$ cat config.mk
export PLATFORM = ihp-sg13g2
export DESIGN_NAME = svm_cfg_ctrl
export DESIGN_NICKNAME = d
export VERILOG_FILES = /design/src/rtl/svm_cfg_pkg.sv /design/src/rtl/svm_cfg_ctrl_coef_row_assembler.sv /design/src/rtl/svm_cfg_ctrl.sv
export SDC_FILE = /design/constraint.sdc
export NUM_CORES = 2
export LEC_CHECK = 0
export BUFFER_PORTS_ARGS = -buffer_cell sg13g2_buf_4
export CAP_MARGIN = 20
export CORE_MARGIN = 25
export CORE_UTILIZATION = 35
export DETAILED_ROUTE_END_ITERATION = 8
export PLACE_DENSITY_LB_ADDON = 0.05
export REMOVE_ABC_BUFFERS = 1
export SYNTH_ARGS = -nofsm -noshare
export SYNTH_HDL_FRONTEND = slang
export SYNTH_HIERARCHICAL = 1
export SYNTH_SLANG_ARGS = --single-unit
$ cat constraint.sdc
create_clock -name clk -period 4.3 [get_ports clk]
set_input_delay 0.86 -clock clk [delete_from_list [all_inputs] [get_ports clk]]
set_output_delay 0.86 -clock clk [all_outputs]
set_load 0.02 [all_outputs]
$ cat src/rtl/svm_cfg_pkg.sv
// Shared types and sizing for the SVM configuration sequencer.
package svm_cfg_pkg;

    localparam int COEF_W = 16;               // coefficient / bias width
    localparam int N_COEF = 105;              // coefficients per RAM row
    localparam int N_WORD = 36;               // RAM rows per model
    localparam int ADDR_W = 6;                // RAM address width
    localparam int RAM_DW = COEF_W * N_COEF;  // RAM row width
    localparam int BEAT_W = 7;                // holds 0..N_COEF-1

    typedef enum logic [2:0] {
        ST_IDLE  = 3'd0,
        ST_LOAD  = 3'd1,
        ST_WRITE = 3'd2,
        ST_BIAS  = 3'd3,
        ST_RUN   = 3'd4,
        ST_DRAIN = 3'd5
    } state_e;

endpackage

$ cat src/rtl/svm_cfg_ctrl_coef_row_assembler.sv
// Packs one host coefficient per beat into a full RAM row, lowest slice first.
module coef_row_assembler
    import svm_cfg_pkg::*;
(
    input  logic              clk,
    input  logic              rst,
    input  logic              clr_i,
    input  logic              beat_i,
    input  logic [COEF_W-1:0] data_i,
    output logic              row_full_o,
    output logic [RAM_DW-1:0] row_o
);

    logic [BEAT_W-1:0] beat_cnt_q, beat_cnt_d;
    logic [RAM_DW-1:0] row_q, row_d;

    // Flags the beat that completes the row so the FSM can write it next cycle.
    assign row_full_o = beat_i && (beat_cnt_q == BEAT_W'(N_COEF - 1));
    assign row_o      = row_q;

    // Next-state: drop the beat into its slice and advance, wrapping after the last slice.
    always_comb begin
        row_d      = row_q;
        beat_cnt_d = beat_cnt_q;
        if (clr_i) begin
            beat_cnt_d = '0;
        end else if (beat_i) begin
            row_d[int'(beat_cnt_q) * COEF_W +: COEF_W] = data_i;
            beat_cnt_d = row_full_o ? '0 : beat_cnt_q + 1'b1;
        end
    end

    // Row and beat counter registers.
    always_ff @(posedge clk or negedge rst) begin
        if (!rst) begin
            beat_cnt_q <= '0;
            row_q      <= '0;
        end else begin
            beat_cnt_q <= beat_cnt_d;
            row_q      <= row_d;
        end
    end

endmodule

$ cat src/rtl/svm_cfg_ctrl.sv
// Load/run sequencer: streams the SVM model into RAM, loads the bias, then
// gates pixel fetch; a reload first drains the pipeline for DRAIN_CYC cycles.
module svm_cfg_ctrl
    import svm_cfg_pkg::*;
#(
    parameter int DRAIN_CYC = 64
) (
    input  logic              clk,
    input  logic              rst,
    input  logic              cfg_start,
    input  logic              cfg_abort,
    input  logic              host_valid,
    input  logic [COEF_W-1:0] host_data,
    output logic              host_ready,
    output logic [ADDR_W-1:0] addr_a,
    output logic              write_en,
    output logic [RAM_DW-1:0] ram_wdata,
    output logic [COEF_W-1:0] bias,
    output logic              b_load,
    input  logic              fifo_ready_in,
    output logic              hog_ready,
    output logic              run_en,
    output logic              busy,
    output logic              done
);

    localparam int DRN_W = $clog2(DRAIN_CYC);

    state_e            state_q, state_d;
    logic [ADDR_W-1:0] word_idx_q, word_idx_d;
    logic [DRN_W-1:0]  drain_cnt_q, drain_cnt_d;
    logic [COEF_W-1:0] bias_q, bias_d;
    logic              run_en_q, run_en_d;
    logic              b_load_q, b_load_d;
    logic              done_q, done_d;
    logic              accept, row_beat, row_full, clr_row;
    logic [RAM_DW-1:0] row;

    assign busy       = (state_q == ST_LOAD) || (state_q == ST_WRITE) ||
                        (state_q == ST_BIAS) || (state_q == ST_DRAIN);
    assign host_ready = (state_q == ST_LOAD) || (state_q == ST_BIAS);
    // An aborting cycle never consumes a beat, so abort always wins.
    assign accept     = host_valid && host_ready && !cfg_abort;
    assign row_beat   = accept && (state_q == ST_LOAD);

    assign addr_a    = word_idx_q;
    assign write_en  = (state_q == ST_WRITE);
    assign ram_wdata = row;
    assign bias      = bias_q;
    assign b_load    = b_load_q;
    assign done      = done_q;
    assign run_en    = run_en_q;
    assign hog_ready = fifo_ready_in && run_en_q;

    coef_row_assembler u_row (
        .clk        (clk),
        .rst        (rst),
        .clr_i      (clr_row),
        .beat_i     (row_beat),
        .data_i     (host_data),
        .row_full_o (row_full),
        .row_o      (row)
    );

    // Next-state logic for the sequencer; abort from any loading/draining state has priority.
    always_comb begin
        state_d     = state_q;
        word_idx_d  = word_idx_q;
        drain_cnt_d = drain_cnt_q;
        bias_d      = bias_q;
        run_en_d    = run_en_q;
        b_load_d    = 1'b0;
        done_d      = 1'b0;
        clr_row     = 1'b0;
        if (cfg_abort && busy) begin
            state_d     = ST_IDLE;
            word_idx_d  = '0;
            drain_cnt_d = '0;
            run_en_d    = 1'b0;
            clr_row     = 1'b1;
        end else begin
            unique case (state_q)
                ST_IDLE: begin
                    if (cfg_start) begin
                        state_d    = ST_LOAD;
                        word_idx_d = '0;
                        clr_row    = 1'b1;
                    end
                end
                ST_LOAD: begin
                    if (row_full) state_d = ST_WRITE;
                end
                ST_WRITE: begin
                    if (word_idx_q == ADDR_W'(N_WORD - 1)) begin
                        state_d = ST_BIAS;
                    end else begin
                        word_idx_d = word_idx_q + 1'b1;
                        state_d    = ST_LOAD;
                    end
                end
                ST_BIAS: begin
                    if (accept) begin
                        bias_d   = host_data;
                        state_d  = ST_RUN;
                        run_en_d = 1'b1;
                        b_load_d = 1'b1;
                        done_d   = 1'b1;
                    end
                end
                ST_RUN: begin
                    if (cfg_start) begin
                        state_d     = ST_DRAIN;
                        drain_cnt_d = '0;
                        run_en_d    = 1'b0;
                    end
                end
                ST_DRAIN: begin
                    if (drain_cnt_q == DRN_W'(DRAIN_CYC - 1)) begin
                        state_d     = ST_LOAD;
                        word_idx_d  = '0;
                        drain_cnt_d = '0;
                        clr_row     = 1'b1;
                    end else begin
                        drain_cnt_d = drain_cnt_q + 1'b1;
                    end
                end
                default: state_d = ST_IDLE;
            endcase
        end
    end

    // Sequencer state and registered outputs.
    always_ff @(posedge clk or negedge rst) begin
        if (!rst) begin
            state_q     <= ST_IDLE;
            word_idx_q  <= '0;
            drain_cnt_q <= '0;
            bias_q      <= '0;
            run_en_q    <= 1'b0;
            b_load_q    <= 1'b0;
            done_q      <= 1'b0;
        end else begin
            state_q     <= state_d;
            word_idx_q  <= word_idx_d;
            drain_cnt_q <= drain_cnt_d;
            bias_q      <= bias_d;
            run_en_q    <= run_en_d;
            b_load_q    <= b_load_d;
            done_q      <= done_d;
        end
    end

endmodule

# ---- After elaboration in Yosys (flattened, before gate mapping)
# Cells that the tools add are included.
dict set report word_totals {
  elab_cells 83
  in_bits 22
  out_inout_bits 1709
  regBits 1720
}
dict set report op_classes {
  shift 2
  bitwise_logic 2
  n_reduce_logical 22
  addsub 4
  n_eq_ne 14
  mux 31
}
# operator n
set ops {}
lappend ops {{1680-bit bitwise mux} 1}
lappend ops {{16-bit by 33-bit variable shift with 1680-bit output, first input constant} 1}
lappend ops {{16-bit by 33-bit indexed part select with 1680-bit output} 1}
lappend ops {{6-bit two-way mux} 6}
lappend ops {{11-bit negator with 33-bit output} 1}
lappend ops {{7-bit two-way mux} 3}
lappend ops {{3-bit two-way mux} 6}
lappend ops {{3-bit one-hot mux with 6 select lines} 1}
lappend ops {{6-bit one-hot mux with 3 select lines} 1}
lappend ops {{6-bit by 1-bit adder with 6-bit output, second input constant} 2}
lappend ops {{6-bit == test, second input constant} 2}
lappend ops {{6-bit one-hot mux with 2 select lines} 1}
lappend ops {{1-bit two-way mux} 9}
lappend ops {{3-bit inequality test, second input constant} 3}
lappend ops {{7-bit by 1-bit adder with 7-bit output, second input constant} 1}
lappend ops {{7-bit == test, second input constant} 1}
lappend ops {{3-bit by 2-bit == test with 1-bit output, second input constant} 2}
lappend ops {{3-bit == test, second input constant} 2}
lappend ops {{1-bit logical AND} 6}
lappend ops {{3-bit by 1-bit inequality test with 1-bit output, second input constant} 2}
lappend ops {{3-bit AND reduction} 2}
lappend ops {{3-bit nonzero test} 2}
lappend ops {{5-bit AND reduction} 1}
lappend ops {{1-bit logical OR} 4}
lappend ops {{other kinds (11)} 14}

# ---- Depth between registers and ports, before layout
dict set report logic_depth {
  ltp_word 9
  depth_mapped 15
  ltp_nobuf 9
}

# ---- Modules after synthesis
# Netlist, hierarchy kept.
# mod area_each_um2 seq_area_each_um2 instances cells_each
set modules_own_cells {}
lappend modules_own_cells {coef_row_assembler 122001.9 82644.1 1 5050}
lappend modules_own_cells {svm_cfg_ctrl 3122.5 1616.6 1 170}

# ---- Least setup slack after synthesis
# OpenSTA, ideal clock, no wires.
dict set report synth_timing {
  path_kind {input -> register}
  from {in cfg_abort}
  to {reg u_row.row_q[49], in the netlist u_row/row_o[49]}
  t_required_ns 4.181
  setup_slack_ns 1.996
  path_buffers 6
  setup_time_ns 0.119
  arrival_time_ns 2.185
  path_stages 13
  path_cell_list {buf_4 inv_1 a21oi_1 a21o_1 buf_4 nand2b_1 buf_4 buf_4 nor3_1 nand4_1 buf_4 buf_4 mux2_1}
}
dict set report synth_between {
  elab_chain_cells 4
  elab_cells_between_ends 7
  classes_between {1 x mux; 1 x bitwise; 5 x reduce/logical}
}
# element line
set synth_rtl {}
lappend synth_rtl {{start, declared} svm_cfg_ctrl.sv:11} ;# input logic cfg_abort,
lappend synth_rtl {{1-bit logical AND} svm_cfg_ctrl.sv:75} ;# if (cfg_abort && busy) begin
lappend synth_rtl {{1-bit two-way mux} svm_cfg_ctrl.sv:75}
lappend synth_rtl {{via clr_row} svm_cfg_ctrl.sv:36} ;# logic accept, row_beat, row_full, clr_row;
lappend synth_rtl {{1-bit inverter (no source line)} n/a}
lappend synth_rtl {{2-bit AND reduction (no source line)} n/a}
lappend synth_rtl {{end signal, assigned} svm_cfg_ctrl_coef_row_assembler.sv:40} ;# row_q <= row_d;
lappend synth_rtl {{end, declared} svm_cfg_ctrl_coef_row_assembler.sv:15} ;# logic [RAM_DW-1:0] row_q, row_d;
# The timed path passes the listed nets, and every way through them passes these cells.
# A chain may end at the register's enable or synchronous reset.

# ---- Worst setup path in the final report
dict set report layout_timing {
  from {in cfg_abort}
  to {reg u_row.row_q[1335], in the netlist u_row/row_o[1335]}
}
dict set report layout_between {
  elab_chain_cells 4
  elab_cells_between_ends 7
  classes_between {1 x mux; 1 x bitwise; 5 x reduce/logical}
}
# element line
set layout_rtl {}
lappend layout_rtl {{1-bit zero test} svm_cfg_ctrl.sv:43} ;# assign accept = host_valid && host_ready && !cfg_abort;
lappend layout_rtl {{1-bit logical AND} svm_cfg_ctrl.sv:43}
lappend layout_rtl {{1-bit logical AND} svm_cfg_ctrl.sv:44} ;# assign row_beat = accept && (state_q == ST_LOAD);
lappend layout_rtl {{via row_beat} svm_cfg_ctrl.sv:36}
lappend layout_rtl {{2-bit AND reduction (no source line)} n/a}
# The timed path passes the listed nets, and every way through them passes these cells.

==> results by group <==
Status
  – Outcome: finished, violations left
  – Failing checks: fanout limit

Drt
  – Detailed-route via count: 50200
  – DRT Pass-1 Iters: 5
  – DR WL/cell: 63.1 um
  – Routed Antenna Nets: 0
  – DR WL Metal3: 243 mm
  – Total Wirelength: 478 mm
  – Vias per cell: around 6.6
  – Wl on Metal2: between 200 and 250 mm
  – DR iter-0 viols: about 3000
  – WL Metal4: between 6 and 7 mm
  – DRC: 0

Setup path
  – CP Class: in -> reg
  – CP required: ~4.6 ns
  – Critical Path AT: approximately 3.9 ns
  – Origin of the critical flop-to-flop path: state_q[0]
  – Critical path launch point type: input port
  – Worst Setup SP: cfg_abort
  – Reg-to-reg setup timing slack: 0.76 ns
  – Crit Path Max Fanout: 8
  – Crit path capture type: register

Yosys
  – Avg Inst Size Synth: ~24 um2
  – Synth Warn #: 4
  – Post-synthesis compound-gate area fraction: about 5.4%
  – Leading area contributor after synthesis: dfrbpq_1
  – Synthesized flop and latch total: approximately 1700
  – Synth top area cells: dfrbpq_1 67%, mux2_1 15%, o21ai_1 4.9%
  – XOR/XNOR Fraction of Synth Area: 0.0580%
  – Simple-Gate Fraction of Synth Area: under 10%
  – Most frequent cells after synthesis: 1720 x dfrbpq_1, 1016 x mux2_1, 781 x nand2_1
  – Register area share after synthesis: ~67%
  – Main synth FF type: dfrbpq_1
  – Largest family of logic cells by synthesized area: multiplexers
  – Synth Instances: about 5200
  – Synthesized area: around 130000 um2
  – Multiplexer area fraction after synthesis: 14.9%
  – Count leader, synth: dfrbpq_1
  – Synth top area share: about two thirds
  – Post-synth cell types: 37

Final layout
  – Final #Nets: ~7600
  – Area growth syn-to-layout: 30.5%
  – # fillers: about 20000
  – Share of layout cells above drive strength 1: between 20% and 30%

Min path
  – Hold path start: u_row/row_o[1394]
  – Worst Hold Class: reg -> reg

CTS
  – Cts hold-fix bufs: 0
  – CTS H-tree depth: 5
  – TritonCTS clock tree: built
  – # clock sinks: 1720
  – Post-CTS setup buffer count: 0
  – Resized cells post-CTS: 0
  – Worst-skew pair later-pin latency: about 0.47 ns
  – CTS Root Cell: buf_16
  – Clock Path Buffers: 4
  – CTS clock-pin slew for the worst setup and hold paths: approximately 0.030 ns
  – CTS Buf Count: 264

STA
  – Setup violators final: 0
  – Final Cycle Share: about 83%
  – Final Hold Vio Count: 0
  – Max-fanout violation count: 2
  – Slew Viols, Final: 0
  – Post-Route Skew: 0.0118 ns
  – Fin Setup TNS: 0 ns
  – Fin crit period: approximately 3.6 ns
  – RSZ-0062 raised after global routing: no
  – Worst slew pin tran: approximately 1.3 ns
  – Rel. slew slack: 50.0%
  – Fmax: around 280 MHz

Die
  – Io pins: approximately 1700
  – Starting density of the core: 35.3%
  – Die area: 420000 um2
  – # Taps: 0
  – FP Rows: between 150 and 200
  – Overall die height: approximately 650 um
  – Core box area: about 350000 um2
  – Die Width: about 650 um

Placed design
  – DPL Wire Length: just under 400 mm
  – Routability-driven placement congestion ratio: 0.632
  – Number of buffers added on ports: about 1700

Power
  – Overall Power: 37.3 mW
  – Worst VDD drop: ~11000 uV
  – Pwr Density: 228 nW/um2
  – P_leak: 13400 nW

Global routing
  – Largest net degree at the start of global routing: 17
  – GRT Residual Overflow: 0
  – Initial antenna violation count: 9
  – Gr usage total: around 14%
  – First-pass GRT wire length: between 600 and 700 mm
  – Vias in the first global route: approximately 53000

Flow run
  – Max cap viols: 0
## logic make-up after synthesis
logic type             Yosys count
flip-flops                    1720
AND/OR/NAND/NOR               1125
multiplexers                  1024
AO/OA/AOI/OAI                  735
buffers and inverters          611
XOR/XNOR                         5
## routing by layer
| metal | GRT usage, % | part of all wire [%] | up-vias |
|---|---|---|---|
| Metal3 | 25.9 | 51 | 737 |
| Metal1 | - | - | 23800 |
| Metal2 | 30.6 | 48 | 25600 |
| Metal5 | 0.0850 | 0.20 | - |
| Metal4 | 0.126 | 1.4 | 42 |
## cell usage in the layout, fill, tap and decap left out
cell type / count
buf_4: 1741
dfrbpq_1: 1720
mux2_1: 1016
buf_1: 877
nand2_1: 781
o21ai_1: 675
buf_16: 273
nor2_1: 67
and2_1: 63
nand4_1: 49
nand3_1: 44
buf_2: 44
nor3_1: 40
a21o_1: 27
inv_1: 25
nor4_1: 25
a21oi_1: 22
nand2b_1: 11
or2_1: 9
mux2_2: 8
antennanp: 7
a22oi_1: 7
nor2b_1: 6
nor4_2: 6
and3_1: 5
nand3b_1: 5
nor2_2: 4
a221oi_1: 4
or2_2: 3
xnor2_1: 3
nand2b_2: 2
or3_1: 2
xor2_1: 2
inv_4: 1
and4_1: 1
or4_1: 1
nand2_2: 1
buf_8: 1
## registers in the layout, indices dropped and copies added, names as in the netlist
name              flops
done                  1
u_row/row_o        1680
bias                 16
addr_a                6
drain_cnt_q           6
state_q               3
run_en                1
u_row/beat_cnt_q      7
## final cells by class
| class | instances | area [um2] | share of cell area (%) |
|---|---|---|---|
| Antenna cell | 7 | 38.1 | 0.0233 |
| Clock buffer | 273 | 12400 | 7.58 |
| Inverter | 26 | 147 | 0.0900 |
| Multi-Input combinational cell | 2889 | 34400 | 21.1 |
| Sequential cell | 1720 | 84300 | 51.6 |
| Timing Repair Buffer | 2663 | 32100 | 19.6 |
## metrics by stage
stage / std cells / hold slack [ns] / cell area (um2) / util (%) / setup slack, ns
6_report: 7578 / 0.283 / 163000 / 46.1 / 0.737
5_1_grt: 7571 / 0.292 / 163000 / 46.1 / 0.576
4_1_cts: 7571 / 0.285 / 163000 / 46.1 / 0.831
3_5_place_dp: 7298 / 0.278 / 151000 / 42.6 / 0.312
3_3_place_gp: 7298 / 0.274 / 151000 / 42.6 / 0.361
2_1_floorplan: 4635 / 0.284 / 119000 / - / 0.586
## worst paths after layout
path | end | cells after the start
max | u_row/row_o[1335] | 13
min | u_row/row_o[1394] | 2
max reg2reg | u_row/row_o[1335] | 13
min reg2reg | u_row/row_o[1394] | 2
max in group asynchronous | u_row/row_o[1482] | 7
min in group asynchronous | u_row/row_o[1560] | 2
## worst max-delay path, cell delays in order
cell and delay (ns):
buf_4 0.07, buf_1 0.13, nor2_2 0.10, and3_1 0.27, nand2b_1 0.36, buf_1 0.23, nor4_1 0.63, nand4_1 0.53
buf_1 0.23, buf_2 0.18, buf_1 0.17, nand2_1 0.07, o21ai_1 0.05
## power by group
group          switching, mW  internal (mW)
sequential            0.0547           21.8
clock                   5.07           9.23
combinational          0.856          0.267
(Power assumes the default switching activity.)
